==> src/rtl/snd_pkg.sv <==
// Shared types and constants for the sound event sequencer.
// Note half-periods assume a 50 MHz clk.
package snd_pkg;

  typedef enum logic [1:0] {
    IDLE = 2'd0,
    PLAY = 2'd1,
    GAP  = 2'd2
  } state_t;

  localparam int unsigned NOTE_A = 56818;  // 440 Hz
  localparam int unsigned NOTE_G = 63776;  // 392 Hz
  localparam int unsigned NOTE_C = 47778;  // 523.25 Hz

  localparam logic GAIN_6DB = 1'b1;

endpackage

==> src/rtl/tone_gen.sv <==
// Square-wave generator: a phase counter that wraps at period-1 and toggles audio.
// load captures a new period and restarts at phase 0 with audio low; clear silences.
module tone_gen #(
  parameter int PERIOD_W = 18
) (
  input  logic                clk,
  input  logic                rst_n,
  input  logic                load,
  input  logic                clear,
  input  logic [PERIOD_W-1:0] period,
  output logic                audio
);

  logic [PERIOD_W-1:0] period_q;
  logic [PERIOD_W-1:0] phase;

  always_ff @(posedge clk or negedge rst_n) begin
    if (!rst_n) begin
      period_q <= '0;
      phase    <= '0;
      audio    <= 1'b0;
    end else if (load) begin
      period_q <= period;
      phase    <= '0;
      audio    <= 1'b0;
    end else if (clear) begin
      phase <= '0;
      audio <= 1'b0;
    end else if (phase == period_q - 1'b1) begin
      phase <= '0;
      audio <= ~audio;
    end else begin
      phase <= phase + 1'b1;
    end
  end

endmodule

==> src/rtl/sound_event_sequencer.sv <==
// Fixed-priority sound event sequencer: latches requests, plays one event at a time
// with optional preemption and sustained events, and inserts a silent gap between events.
module sound_event_sequencer
  import snd_pkg::*;
#(
  parameter int                NUM_EV       = 4,
  parameter int                PERIOD_W     = 18,
  parameter int                DUR_W        = 8,
  parameter int                GAP_TICKS    = 2,
  parameter logic [NUM_EV-1:0] SUSTAIN_MASK = 4'b1000,
  parameter bit                PREEMPT      = 1'b1,
  localparam int               EW           = (NUM_EV > 1) ? $clog2(NUM_EV) : 1
) (
  input  logic                       clk,
  input  logic                       rst_n,
  input  logic                       tick_en,
  input  logic [NUM_EV-1:0]          ev_req,
  input  logic [NUM_EV*PERIOD_W-1:0] half_period,
  input  logic [NUM_EV*DUR_W-1:0]    duration,
  output logic                       audio,
  output logic                       gain,
  output logic                       notshutdown,
  output logic [EW-1:0]              active_ev,
  output logic                       done
);

  localparam int GW = (GAP_TICKS > 1) ? $clog2(GAP_TICKS) : 1;

  state_t              state, state_nx;
  logic [NUM_EV-1:0]   pend, pend_nx, clr_mask, lower_mask;
  logic [EW-1:0]       sel, sel_nx, pick;
  logic [DUR_W-1:0]    dur_cnt, dur_nx, pick_dur;
  logic [PERIOD_W-1:0] pick_per;
  logic [GW-1:0]       gap_cnt, gap_nx;
  logic                done_nx, tone_load, pick_skip, cur_sus, natural_end;

  assign gain = GAIN_6DB;

  // Lowest pending index wins; lower_mask marks events that outrank the one playing.
  always_comb begin
    pick = '0;
    for (int i = NUM_EV - 1; i >= 0; i--) begin
      if (pend[i]) pick = EW'(i);
    end
    lower_mask = '0;
    for (int i = 0; i < NUM_EV; i++) begin
      lower_mask[i] = (i < int'(sel));
    end
    pick_per  = half_period[int'(pick)*PERIOD_W +: PERIOD_W];
    pick_dur  = duration[int'(pick)*DUR_W +: DUR_W];
    pick_skip = (pick_per == '0) || ((pick_dur == '0) && !SUSTAIN_MASK[pick]);
    cur_sus   = SUSTAIN_MASK[sel];
  end

  always_comb begin
    state_nx    = state;
    sel_nx      = sel;
    dur_nx      = dur_cnt;
    gap_nx      = gap_cnt;
    done_nx     = 1'b0;
    tone_load   = 1'b0;
    clr_mask    = '0;
    natural_end = 1'b0;
    case (state)
      IDLE: begin
        if (|pend) begin
          clr_mask[pick] = 1'b1;
          sel_nx         = pick;
          dur_nx         = pick_dur;
          if (pick_skip) begin
            done_nx  = 1'b1;
            state_nx = GAP;
            gap_nx   = '0;
          end else begin
            tone_load = 1'b1;
            state_nx  = PLAY;
          end
        end
      end
      PLAY: begin
        natural_end = cur_sus ? !ev_req[sel] : (tick_en && (dur_cnt == DUR_W'(1)));
        if (natural_end) begin
          done_nx  = 1'b1;
          state_nx = GAP;
          gap_nx   = '0;
        end else begin
          if (!cur_sus && tick_en) dur_nx = dur_cnt - 1'b1;
          // A preempted event is dropped, not requeued; the new one restarts the tone.
          if (PREEMPT && |(pend & lower_mask)) begin
            clr_mask[pick] = 1'b1;
            sel_nx         = pick;
            dur_nx         = pick_dur;
            if (pick_skip) begin
              done_nx  = 1'b1;
              state_nx = GAP;
              gap_nx   = '0;
            end else begin
              tone_load = 1'b1;
            end
          end
        end
      end
      GAP: begin
        if (GAP_TICKS == 0) begin
          state_nx = IDLE;
        end else if (tick_en) begin
          if (int'(gap_cnt) == GAP_TICKS - 1) begin
            state_nx = IDLE;
            gap_nx   = '0;
          end else begin
            gap_nx = gap_cnt + 1'b1;
          end
        end
      end
      default: state_nx = IDLE;
    endcase
    pend_nx = (pend & ~clr_mask & ~(SUSTAIN_MASK & ~ev_req)) | ev_req;
  end

  always_ff @(posedge clk or negedge rst_n) begin
    if (!rst_n) begin
      state       <= IDLE;
      pend        <= '0;
      sel         <= '0;
      dur_cnt     <= '0;
      gap_cnt     <= '0;
      done        <= 1'b0;
      notshutdown <= 1'b0;
      active_ev   <= '0;
    end else begin
      state       <= state_nx;
      pend        <= pend_nx;
      sel         <= sel_nx;
      dur_cnt     <= dur_nx;
      gap_cnt     <= gap_nx;
      done        <= done_nx;
      notshutdown <= (state_nx == PLAY);
      active_ev   <= (state_nx == PLAY) ? sel_nx : '0;
    end
  end

  tone_gen #(.PERIOD_W(PERIOD_W)) u_tone (
    .clk    (clk),
    .rst_n  (rst_n),
    .load   (tone_load),
    .clear  (state_nx != PLAY),
    .period (pick_per),
    .audio  (audio)
  );

endmodule

==> config.mk <==
export PLATFORM = asap7
export DESIGN_NAME = sound_event_sequencer
export DESIGN_NICKNAME = d
export VERILOG_FILES = /design/src/rtl/snd_pkg.sv /design/src/rtl/tone_gen.sv /design/src/rtl/sound_event_sequencer.sv
export SDC_FILE = /design/constraint.sdc
export NUM_CORES = 1
export LEC_CHECK = 0
export ABC_AREA = 1
export BUFFER_PORTS_ARGS = -buffer_cell BUFx2_ASAP7_75t_R
export CAP_MARGIN = 20
export CORE_AREA = 2.5 2.5 17 17.2
export CORNER = BC
export DETAILED_ROUTE_END_ITERATION = 16
export DIE_AREA = 0 0 19.5 19.7
export HOLD_SLACK_MARGIN = 15.0
export RECOVER_POWER = 50
export SKIP_LAST_GASP = 1
export SYNTH_ARGS = -nofsm -noshare
export SYNTH_HDL_FRONTEND = slang
export SYNTH_HIERARCHICAL = 1
export SYNTH_MINIMUM_KEEP_SIZE = 0
export SYNTH_SLANG_ARGS = --single-unit
==> constraint.sdc <==
# times in ps, capacitances in fF
create_clock -name clk -period 850 [get_ports clk]
set_input_delay 42.5 -clock clk [delete_from_list [all_inputs] [get_ports clk]]
set_output_delay 42.5 -clock clk [all_outputs]
set_load 2 [all_outputs]
==> asap7_excerpts/config.mk <==
# Excerpt of asap7/config.mk
# A value set with ?= is a default, which the design's own settings replace.
export DONT_USE_CELLS          = *x1p*_ASAP7* *xp*_ASAP7*
export DONT_USE_CELLS          += SDF* ICG*
export IO_PLACER_H             ?= M4
export IO_PLACER_V             ?= M5
export MIN_ROUTING_LAYER       ?= M2
export MIN_CLK_ROUTING_LAYER   ?= M4
export MAX_ROUTING_LAYER       ?= M7
==> asap7_excerpts/tech.lef <==
# Excerpt of asap7/lef/asap7_tech_1x_201209.lef
LAYER M2
  TYPE ROUTING ;
  DIRECTION HORIZONTAL ;
  WIDTH 0.018 ;
  PITCH 0.045 0.036 ;
END M2
LAYER M3
  TYPE ROUTING ;
  DIRECTION VERTICAL ;
  PITCH 0.036 ;
  WIDTH 0.018 ;
END M3
LAYER M4
  TYPE ROUTING ;
  DIRECTION HORIZONTAL ;
  PITCH 0.048 ;
  WIDTH 0.024 ;
END M4
LAYER M5
  TYPE ROUTING ;
  DIRECTION VERTICAL ;
  PITCH 0.048 ;
  WIDTH 0.024 ;
END M5
LAYER M6
  TYPE ROUTING ;
  DIRECTION HORIZONTAL ;
  PITCH 0.064 ;
  WIDTH 0.032 ;
END M6
LAYER M7
  TYPE ROUTING ;
  DIRECTION VERTICAL ;
  PITCH 0.064 ;
  WIDTH 0.032 ;
  TYPE ROUTING ;
  DIRECTION VERTICAL ;
END M7
# Excerpt of asap7/lef/asap7sc7p5t_28_R_1x_220121a.lef
SITE asap7sc7p5t
  CLASS CORE ;
  SIZE 0.054 BY 0.270 ;
END asap7sc7p5t
==> asap7_excerpts/setRC.tcl <==
# Excerpt of asap7/setRC.tcl
# Resistance in kohm and capacitance in fF, per um of wire. Final timing uses extracted values instead.
set_layer_rc -layer M2 -resistance 4.62311E-02 -capacitance 1.84542E-01
set_layer_rc -layer M3 -resistance 3.63251E-02 -capacitance 1.53955E-01
set_layer_rc -layer M4 -resistance 2.03083E-02 -capacitance 1.89434E-01
set_layer_rc -layer M5 -resistance 1.93005E-02 -capacitance 1.71593E-01
set_layer_rc -layer M6 -resistance 1.18619E-02 -capacitance 1.76146E-01
set_layer_rc -layer M7 -resistance 1.25311E-02 -capacitance 1.47030E-01
set_wire_rc -signal -resistance 3.23151E-02 -capacitance 1.73323E-01
set_wire_rc -clock -resistance 5.13971E-02 -capacitance 1.44549E-01
==> asap7_excerpts/cells.lib <==
/* An excerpt, not the whole library; the values are those that the flow read. Cells: for some kinds
   of gate, the type with the most total area after synthesis. Some cells of the worst setup path
   after layout are included. Some of that path's arcs have their delay table, with only the index
   points near the path's slews and loads. Of an arc's conditions, only those that set its delay on
   the path are kept. The other tables are samples, cut to their first index points. Units and
   nominal conditions, the same in each file, are given once. Other cells, attributes and tables are
   omitted. */
/* asap7/lib/NLDM/asap7sc7p5t_INVBUF_RVT_FF_nldm_220122.lib.gz */
library (asap7sc7p5t_INVBUF_RVT_FF_nldm_211120) {
  delay_model : table_lookup;
  capacitive_load_unit (1,ff);
  leakage_power_unit : "1pW";
  time_unit : "1ps";
  voltage_unit : "1V";
  input_threshold_pct_fall : 50;
  input_threshold_pct_rise : 50;
  nom_temperature : 0;
  nom_voltage : 0.77;
  output_threshold_pct_fall : 50;
  output_threshold_pct_rise : 50;
  slew_lower_threshold_pct_fall : 10;
  slew_lower_threshold_pct_rise : 10;
  slew_upper_threshold_pct_fall : 90;
  slew_upper_threshold_pct_rise : 90;
  operating_conditions (PVT_0P77V_0C) {
    process : 1;
    temperature : 0;
    voltage : 0.77;
  }
  lu_table_template (delay_template_7x7_x1) {
    variable_1 : input_net_transition;
    variable_2 : total_output_net_capacitance;
  }
  cell (BUFx3_ASAP7_75t_R) {
    area : 0.08748;
    pin (Y) {
      direction : output;
      function : "A";
      timing () {
        related_pin : "A";
        timing_sense : positive_unate;
        timing_type : combinational;
        cell_rise (delay_template_7x7_x1) {
          index_1 ("20, 40");
          index_2 ("46.08, 92.16");
          values ( \
            "56.3511, 97.0527", \
            "60.0748, 100.767" \
          );
        }
      }
    }
    pin (A) {
      direction : input;
      capacitance : 0.693513;
    }
  }
  cell (INVx1_ASAP7_75t_R) {
    area : 0.04374;
    pin (Y) {
      direction : output;
      function : "!A";
      timing () {
        related_pin : "A";
        timing_sense : negative_unate;
        timing_type : combinational;
        cell_rise (delay_template_7x7_x1) {
          index_1 ("10, 20, 40, 80");
          index_2 ("1.44, 2.88, 5.76");
          values ( \
            "8.77241, 12.5882, 20.1878", \
            "11.5546, 16.0743, 23.6779", \
            "15.3862, 21.4407, 30.6086", \
            "20.7902, 28.861, 41.2033" \
          );
        }
      }
    }
    pin (A) {
      direction : input;
      capacitance : 0.683716;
    }
  }
}
/* asap7/lib/NLDM/asap7sc7p5t_OA_RVT_FF_nldm_211120.lib.gz */
library (asap7sc7p5t_OA_RVT_FF_nldm_211120) {
  lu_table_template (delay_template_7x7_x1) {
    variable_1 : input_net_transition;
    variable_2 : total_output_net_capacitance;
  }
  cell (OAI21x1_ASAP7_75t_R) {
    area : 0.11664;
    pin (Y) {
      direction : output;
      function : "(!A1 * !A2) + (!B)";
      timing () {
        related_pin : "B";
        timing_sense : negative_unate;
        timing_type : combinational;
        when : "(!A1 * A2)";
        cell_fall (delay_template_7x7_x1) {
          index_1 ("10, 20, 40, 80");
          index_2 ("0.72, 1.44, 2.88, 5.76, 11.52");
          values ( \
            "7.78411, 9.36725, 12.2977, 18.1639, 29.6751", \
            "9.66994, 11.7389, 15.2334, 21.1872, 32.652", \
            "12.1052, 14.8063, 19.3571, 26.8192, 38.8282", \
            "15.1958, 18.5703, 24.6103, 34.2527, 49.8587" \
          );
        }
      }
    }
    pin (A1) {
      direction : input;
      capacitance : 1.23921;
    }
    pin (A2) {
      direction : input;
      capacitance : 1.07892;
    }
    pin (B) {
      direction : input;
      capacitance : 1.37889;
    }
  }
}
/* asap7/lib/NLDM/asap7sc7p5t_SIMPLE_RVT_FF_nldm_211120.lib.gz */
library (asap7sc7p5t_SIMPLE_RVT_FF_nldm_250407) {
  lu_table_template (delay_template_7x7) {
    variable_1 : input_net_transition;
    variable_2 : total_output_net_capacitance;
  }
  cell (AND2x2_ASAP7_75t_R) {
    area : 0.08748;
    pin (Y) {
      direction : output;
      function : "(A * B)";
      timing () {
        related_pin : "A";
        timing_sense : positive_unate;
        timing_type : combinational;
        cell_rise (delay_template_7x7) {
          index_1 ("10, 20");
          index_2 ("11.52, 23.04, 46.08, 92.16");
          values ( \
            "30.3905, 45.7243, 76.1816, 136.974", \
            "32.1739, 47.51, 77.9639, 138.773" \
          );
        }
      }
    }
    pin (A) {
      direction : input;
      capacitance : 0.565527;
    }
    pin (B) {
      direction : input;
      capacitance : 0.577011;
    }
  }
  cell (NAND2x1_ASAP7_75t_R) {
    area : 0.08748;
    cell_leakage_power : 73.0228;
    leakage_power () {
      value : 73.0228;
    }
    pin (Y) {
      direction : output;
      function : "(!A) + (!B)";
      timing () {
        related_pin : "B";
        timing_sense : negative_unate;
        timing_type : combinational;
        cell_rise (delay_template_7x7) {
          index_1 ("20, 40, 80, 160, 320");
          index_2 ("0.72, 1.44, 2.88");
          values ( \
            "10.0462, 12.84, 17.2648", \
            "13.3297, 16.99, 22.7989", \
            "18.2496, 23.0692, 30.6842", \
            "25.8527, 32.0535, 42.1948", \
            "38.1517, 46.3585, 59.5284" \
          );
        }
      }
    }
    pin (A) {
      direction : input;
      capacitance : 1.07898;
    }
    pin (B) {
      direction : input;
      capacitance : 1.08055;
    }
  }
  cell (NOR2x1_ASAP7_75t_R) {
    area : 0.08748;
    cell_leakage_power : 45.8729;
    leakage_power () {
      value : 45.8729;
    }
    pin (Y) {
      direction : output;
      function : "(!A * !B)";
    }
    pin (A) {
      direction : input;
      capacitance : 1.08944;
    }
    pin (B) {
      direction : input;
      capacitance : 1.10419;
    }
  }
  cell (OR2x4_ASAP7_75t_R) {
    area : 0.11664;
    pin (Y) {
      direction : output;
      function : "(A) + (B)";
      timing () {
        related_pin : "A";
        timing_sense : positive_unate;
        timing_type : combinational;
        cell_rise (delay_template_7x7) {
          index_1 ("80, 160, 320");
          index_2 ("2.88, 5.76");
          values ( \
            "37.0662, 39.9214", \
            "47.0313, 50.1485", \
            "59.9348, 63.4385" \
          );
        }
      }
    }
    pin (A) {
      direction : input;
      capacitance : 0.573016;
    }
    pin (B) {
      direction : input;
      capacitance : 0.571923;
    }
  }
}
/* asap7/lib/NLDM/asap7sc7p5t_SEQ_RVT_FF_nldm_220123.lib */
library (asap7sc7p5t_SEQ_RVT_FF_nldm_220123) {
  lu_table_template (delay_template_7x7) {
    variable_1 : input_net_transition;
    variable_2 : total_output_net_capacitance;
  }
  power_lut_template (passive_power_template_7x1) {
    variable_1 : input_transition_time;
  }
  cell (DFFASRHQNx1_ASAP7_75t_R) {
    area : 0.37908;
    leakage_power () {
      value : 190.671;
    }
    pin (QN) {
      direction : output;
      function : "IQN";
      timing () {
        related_pin : "CLK";
        timing_sense : non_unate;
        timing_type : rising_edge;
        cell_fall (delay_template_7x7) {
          index_1 ("5, 10, 20");
          index_2 ("2.88, 5.76");
          values ( \
            "46.7566, 56.3899", \
            "48.2945, 57.9249", \
            "51.0991, 60.73" \
          );
        }
      }
    }
    pin (CLK) {
      direction : input;
      capacitance : 0.503152;
      internal_power () {
        when : "(!D * !RESETN * !SETN * !QN)";
        rise_power (passive_power_template_7x1) {
          index_1 ("5, 10");
          values ( \
            "0.3345, 0.32966" \
          );
        }
      }
    }
    pin (D) {
      direction : input;
      capacitance : 0.623429;
    }
    pin (RESETN) {
      direction : input;
      capacitance : 0.802909;
    }
    pin (SETN) {
      direction : input;
      capacitance : 1.16446;
    }
    ff (IQN,IQNN) {
      clear : "!SETN";
      clocked_on : "CLK";
      next_state : "!D";
      preset : "!RESETN";
    }
  }
}
# == After elaboration in Yosys (flattened, before gate mapping) ==
# Cells that the tools add are included.
# Widths: inputs -> output; s select.
# totals
input_bits,111
elab_cells,119
regBits,58
# op_classes
n_eq_ne,11
mux,58
n_addsub,4
n_bitwise,8
order_cmp,6
reduce_logical,18
shifts,2
mul,1
# op_table
cell,count
$shiftx 72x8->18,1
$mux 18,3
$mux 8,4
$shiftx 32x6->8,1
$mux 2,15
$mux 1,22
$add 18x1->18 const B,1
$eq 18x18->1,1
$logic_not 18->1,1
$sub 18x1->18 const B,1
$pmux 8 s2,1
$mux 4,3
$not 4->4,3
$and 4x4->4,2
$eq 8x1->1 const B,1
$logic_not 8->1,1
$pmux 4 s2,1
$reduce_and 4->1,2
$reduce_or 4->1,2
$sub 8x1->8 const B,1
$bmux 1 s2,3
$lt 2x3->1 const B,2
$mul 2x4->6 const B,1
$ne 2x2->1 const B,3
22 further kinds,32

# == Longest topological paths before layout ==
# logic_depth
word_depth,16
depth_mapped,19
depth_no_buf,16

# == Hierarchy ==
# Netlist, hierarchy kept.
# by_module_without_submodules
mod,cells_per_inst,seq_area_each_um2,n_inst,area_each_um2
sound_event_sequencer,402,7.582,1,44.221
tone_gen,247,14.026,1,35.998

# == Least setup slack after synthesis ==
# OpenSTA, ideal clock, no wires.
# synth_path
path_type,flip-flop to flip-flop
startpoint,register pend[2]
endpoint,register u_tone.phase[10]
synth_period_minus_slack_ps,365.7
setup_slack_ps,484.3
n_path_buf,3
arrival_time_ps,351.1
stages_incl_launch_ff,18
path_cell_list,DFFASRHQNx1 > INVx1 > OAI21x1 > NAND2x1 > BUFx2 > AOI211x1 > NOR2x1 > NAND2x1 > NOR2x1 > NAND2x1 > OAI21x1 > INVx1 > AND2x2 > BUFx2 > OR2x4 > AOI21x1 > BUFx6f > AND2x2
# synth_between
elab_cells_between_ends,30
# synth_rtl
item,line_no,text
start: declaration,sound_event_sequencer.sv:30,"logic [NUM_EV-1:0] pend, pend_nx, clr_mask, lower_mask;"
start signal: assignment,sound_event_sequencer.sv:132,pend <= pend_nx;
"parallel branches: the longest is 11 deep, another holds $mul 2x4->6",n/a,
$pmux 1 s2 (*),sound_event_sequencer.sv:64,case (state)
named net tone_load,sound_event_sequencer.sv:35,"logic done_nx, tone_load, pick_skip, cur_sus, natural_end;"
$mux 18 (*),tone_gen.sv:22,end else if (load) begin
end signal: assignment,tone_gen.sv:33,phase <= phase + 1'b1;
end: declaration,tone_gen.sv:15,logic [PERIOD_W-1:0] phase;
# Mark *: on every way through the listed nets, which the timed path passes. The select of a mux whose other input is x is not followed.
# A chain may end at the register's enable or synchronous reset.

# == Final worst setup path ==
# layout_path
startpoint,register pend[2]
endpoint,register u_tone.phase[17]
# Same word-level chain as after synthesis.

# == Use of the excerpt's cells after synthesis ==
# synth_cells_by_type
lib_cell,count,total_area_um2
DFFASRHQNx1,57,21.608
NOR2x1,117,10.235
NAND2x1,90,7.873
OAI21x1,51,5.949
INVx1,69,3.018
AND2x2,25,2.187
BUFx3,5,0.437
OR2x4,1,0.117
types not in the excerpt (24),234,28.796
all cells,649,80.219

# == Cell delays on the worst setup path of the routed design ==
# Extracted parasitics: loads include the wires, and delays are computed at the effective capacitance, not at the whole load.
# layout_launch
path_type,flip-flop to flip-flop
launch_clock_arrival_ps,45.3
# layout_arcs
lib_cell,arc,edges,wire_delay_in_ps,input_slew_ps,fanout,load_cap_fF,cell_delay_ps,t_out_ps
DFFASRHQNx1,CLK to QN,rise to fall,0.0,14.3,5,4.50,54.8,100.1
INVx1,A to Y,fall to rise,0.2,36.4,2,1.85,16.3,116.6
OAI21x1,A2 to Y,rise to fall,0.1,20.3,21,32.48,64.1,180.8
NAND2x1,B to Y,fall to rise,9.1,165.0,1,0.72,26.2,216.1
BUFx3,A to Y,rise to rise,0.0,28.6,42,49.63,48.0,264.2
OA21x2,A1 to Y,rise to rise,24.1,134.1,1,1.49,34.6,322.8
OAI21x1,B to Y,rise to fall,0.1,12.0,1,1.28,9.4,332.4
NAND2x1,B to Y,fall to rise,0.1,22.6,2,2.67,17.1,349.6
NOR2x1,B to Y,rise to fall,0.5,21.9,1,1.43,11.6,361.7
NAND3x1,C to Y,fall to rise,0.1,12.9,1,1.91,16.8,378.6
OAI21x1,B to Y,rise to fall,0.3,21.6,5,6.40,22.3,401.3
INVx1,A to Y,fall to rise,1.0,35.6,2,1.76,15.8,418.0
AND2x2,A to Y,rise to rise,0.1,19.5,37,35.33,57.1,475.2
OR2x4,A to Y,rise to rise,0.6,120.0,3,4.09,43.1,519.0
AOI21x1,B to Y,rise to fall,0.5,15.3,17,12.31,27.2,546.8
INVx1,A to Y,fall to rise,0.8,62.8,3,3.34,27.3,575.0
NOR2x1,A to Y,rise to fall,0.2,34.7,1,0.65,12.8,587.9
# layout_capture
arrival_time_ps,588.0
required_time_ps,890.7
setup_slack_ps,302.7

==> run_results.csv <==
group,metric,value,unit
clocking,cts_buffer_depth,2,
outcome,status,"finished clean",
floorplan,dieHeight,19.7,microns
drt,m4WireLength,315,microns
floorplan,die_w,19.5,microns
cells_and_area,finalInstanceArea,94.4,sq um
synthesis,synth-seq-cells,57,
worst_setup_path,crit_fanout,42,
cells_and_area,final_nets,923,
power,power_density,9160,mW/mm^2
synthesis,synth_area_leader_cell,"DFFASRHQNx1",
worst_setup_path,critPathKind,"flip-flop to flip-flop",
synthesis,syn_area,80.2,sq um
timing,hold_viol,0,
worst_setup_path,worstPathCellList,"INVx1 > OAI21x1 > NAND2x1 > BUFx3 > OA21x2 > OAI21x1 > NAND2x1 > NOR2x1 > NAND3x1 > OAI21x1 > INVx1 > AND2x2 > OR2x4 > AOI21x1 > INVx1 > NOR2x1",
worst_hold_path,min_path_cells,3,
drt,dr.first_iter.drc_count,103,
synthesis,synthCells,649,
global_route,grt_pass1_wl,2800,microns
floorplan,initial_utilization,38.9,%
synthesis,avgSynthCellArea,0.124,sq um
synthesis,synth_cell_types,32,
power,ir_drop,2000,uV
timing,totalNegativeSetupSlack,0,ps
placement,placed_area,92.1,sq um
drt,routed_via_density,6.17,
drt,drc,0,
timing,finalCritPeriodShare,64.4,%
floorplan,coreArea,206,sq um
synthesis,yosysWarnings,33,
timing,setup_viol,0,
floorplan,io_pins,117,
drt,highest_layer,"M5",
floorplan,dieArea,384,sq um
clocking,clk_latency,47,ps
drt,wl,1790,microns
worst_setup_path,end_kind,"flip-flop",
global_route,overflow,0,
clocking,cts.repair.resized,0,
worst_setup_path,cp_slowest_stage_delay,64,ps
cells_and_area,drive_gt1_share,28.5,%
clocking,cts_setup_buffers,0,
synthesis,yosysSeqAreaShare,26.9,%
placement,gp_congestion,0.543,
clocking,cts_hold_buffers,5,
timing,rsz0062_at_grt,"false",
timing,slew_headroom,33.9,%
timing,fin_ws,303,ps
drt,num_vias,5692,
timing,max_freq,1830,MHz
drt,dr.pass1.iters,4,
synthesis,synth_top_cell_area_share,26.9,%
placement,portBuffers,115,
timing,worstMarginPinSlew,211,ps
clocking,cts_tree,"built",
drt,wl_per_cell,1.94,microns
worst_setup_path,cp.arrival,588,ps
clocking,path_clk_slew,15,ps
power,finalPower,864,uW
timing,drv_slew,0,
global_route,grt_max_degree,58,
drt,wl_m2,685,microns
global_route,grt.total_usage,5.68,%
timing,min_period,547,ps
floorplan,fp-row-count,53,
drt,dr_wl_m3,743,microns
placement,hpwlAfterDp,1520,microns
clocking,cts.sinks,57,
worst_setup_path,reg2reg_slack,303,ps
job,maxCapViolCount,0,
global_route,grt_pass1_vias,5282,
worst_setup_path,worst_path_max_delay_cell,"OAI21x1",
drt,antenna_left,0,
worst_hold_path,hp-class,"primary input to flip-flop",
power,p_leak,49.9,nW
worst_setup_path,startpoint_type,"flip-flop",
timing,finalClockSkew,3.32,ps
worst_setup_path,crit_required,891,ps
synthesis,synth.area.top_cells,"DFFASRHQNx1 27%, NOR2x1 13%, NAND2x1 9.8%, OAI21x1 7.4%, AOI21x1 7.0%",
clocking,htree_levels,3,
placement,place_ws,301,ps
worst_setup_path,reg2reg_depth,16,
cells_and_area,area_growth,17.6,%
cells_and_area,num_antenna_cells,0,
clocking,cts-root-buf,"BUFx4",
clocking,cts_buffers,9,
routing by layer:
layer | GRT usage [%] | vias up
M2 | 11.9 | 3045
M4 | 5.35 | 46
M7 | 0 | -
M3 | 9.66 | 268
M6 | 0 | 0
M5 | 1.28 | 0
M1 | - | 2333
where the power goes:
part | leakage [nW] | internal [mW] | total, mW | switching, mW
clock | 1.52 | 0.0496 | 0.0890 | 0.0393
sequential | 6.30 | 0.136 | 0.184 | 0.0477
combinational | 42.1 | 0.245 | 0.592 | 0.347
total | 49.9 | 0.430 | 0.864 | 0.434
cells in the mapped netlist:
cell type,count
OA211x2,1
AOI211x1,4
AND2x2,25
INVx2,4
TIEHIx1,2
NOR2x2,5
AND4x1,1
XOR2x2,34
AND2x4,1
DFFASRHQNx1,57
OR2x4,1
BUFx2,17
AND5x1,1
NOR2x1,117
OA21x2,9
OAI22x1,1
XOR2x1,1
AO32x1,2
OR4x1,4
AND3x1,9
NAND2x2,3
NAND3x1,31
NOR3x1,3
AO21x1,36
OAI21x1,51
BUFx3,5
OR3x1,1
XNOR2x2,10
BUFx6f,6
NAND2x1,90
AOI21x1,48
INVx1,69
through the flow:
stage | hold slack, ps | util, % | std cells
2_1_floorplan | 25.6 | - | 705
3_3_place_gp | 44.2 | 44.5 | 900
3_5_place_dp | 44.1 | 44.6 | 902
4_1_cts | 15.3 | 45.7 | 923
5_1_grt | 16.2 | 45.7 | 923
6_report | 17.4 | 45.7 | 923
worst paths after layout:
kind	endpoint	startpoint
hold reg to reg	dur_cnt[2]$_DFFE_PN0P_	dur_cnt[2]$_DFFE_PN0P_
setup / recovery	u_tone/phase[17]$_DFF_PN0_	pend[2]$_DFF_PN0_
setup reg to reg	u_tone/phase[17]$_DFF_PN0_	pend[2]$_DFF_PN0_
min in group asynchronous	active_ev[0]$_DFF_PN0_	rst_n
max in group asynchronous	u_tone/period_q[10]$_DFFE_PN0P_	rst_n
hold / removal	state[1]$_DFF_PN0_	tick_en
state kept, by name (all words and copies together), names as in the netlist, 2 cells and up:
name,flops
u_tone/period_q,18
u_tone/phase,18
dur_cnt,8
pend,4
active_ev,2
sel,2
state,2
worst max-delay path, delay by kind of cell, from the launching register on:
kind | cells | cell delay (ps)
and+or+nand+nor | 7 | 185
AOI/OAI and AO/OA | 5 | 158
DFF | 1 | 55
buffers and inverters | 4 | 107
cells by family (layout without fill, tap and decap cells):
kind of cell,Yosys count,after routing,synth area share (%)
buffers and inverters,101,213,7.23
AO/OA/AOI/OAI,152,152,21.0
AND/OR/NAND/NOR,292,292,35.8
flip-flops,57,57,26.9
other,2,58,0.109
XOR/XNOR,45,45,9.01
layout make-up:
type / instances / area (sq um)
clock inverters: 3 / 0.248
inverters: 73 / 3.25
clock buffers: 13 / 1.63
well taps: 106 / 3.09
flip-flops and latches: 57 / 21.6
repair buffers: 124 / 9.27
fillers: 1142 / 112
tie cells: 58 / 2.54
multi-input cells: 489 / 52.7
cell usage in the layout, fill, tap and decap left out, types with 31 or more instances in the layout:
cell type and instances:
AO21x1 36, BUFx2 121, NAND2x1 90, NAND3x1 31, OAI21x1 51, NOR2x1 117
INVx1 69, XOR2x2 34, AOI21x1 48, DFFASRHQNx1 57, TIEHIx1 58
(Power assumes the default switching activity.)
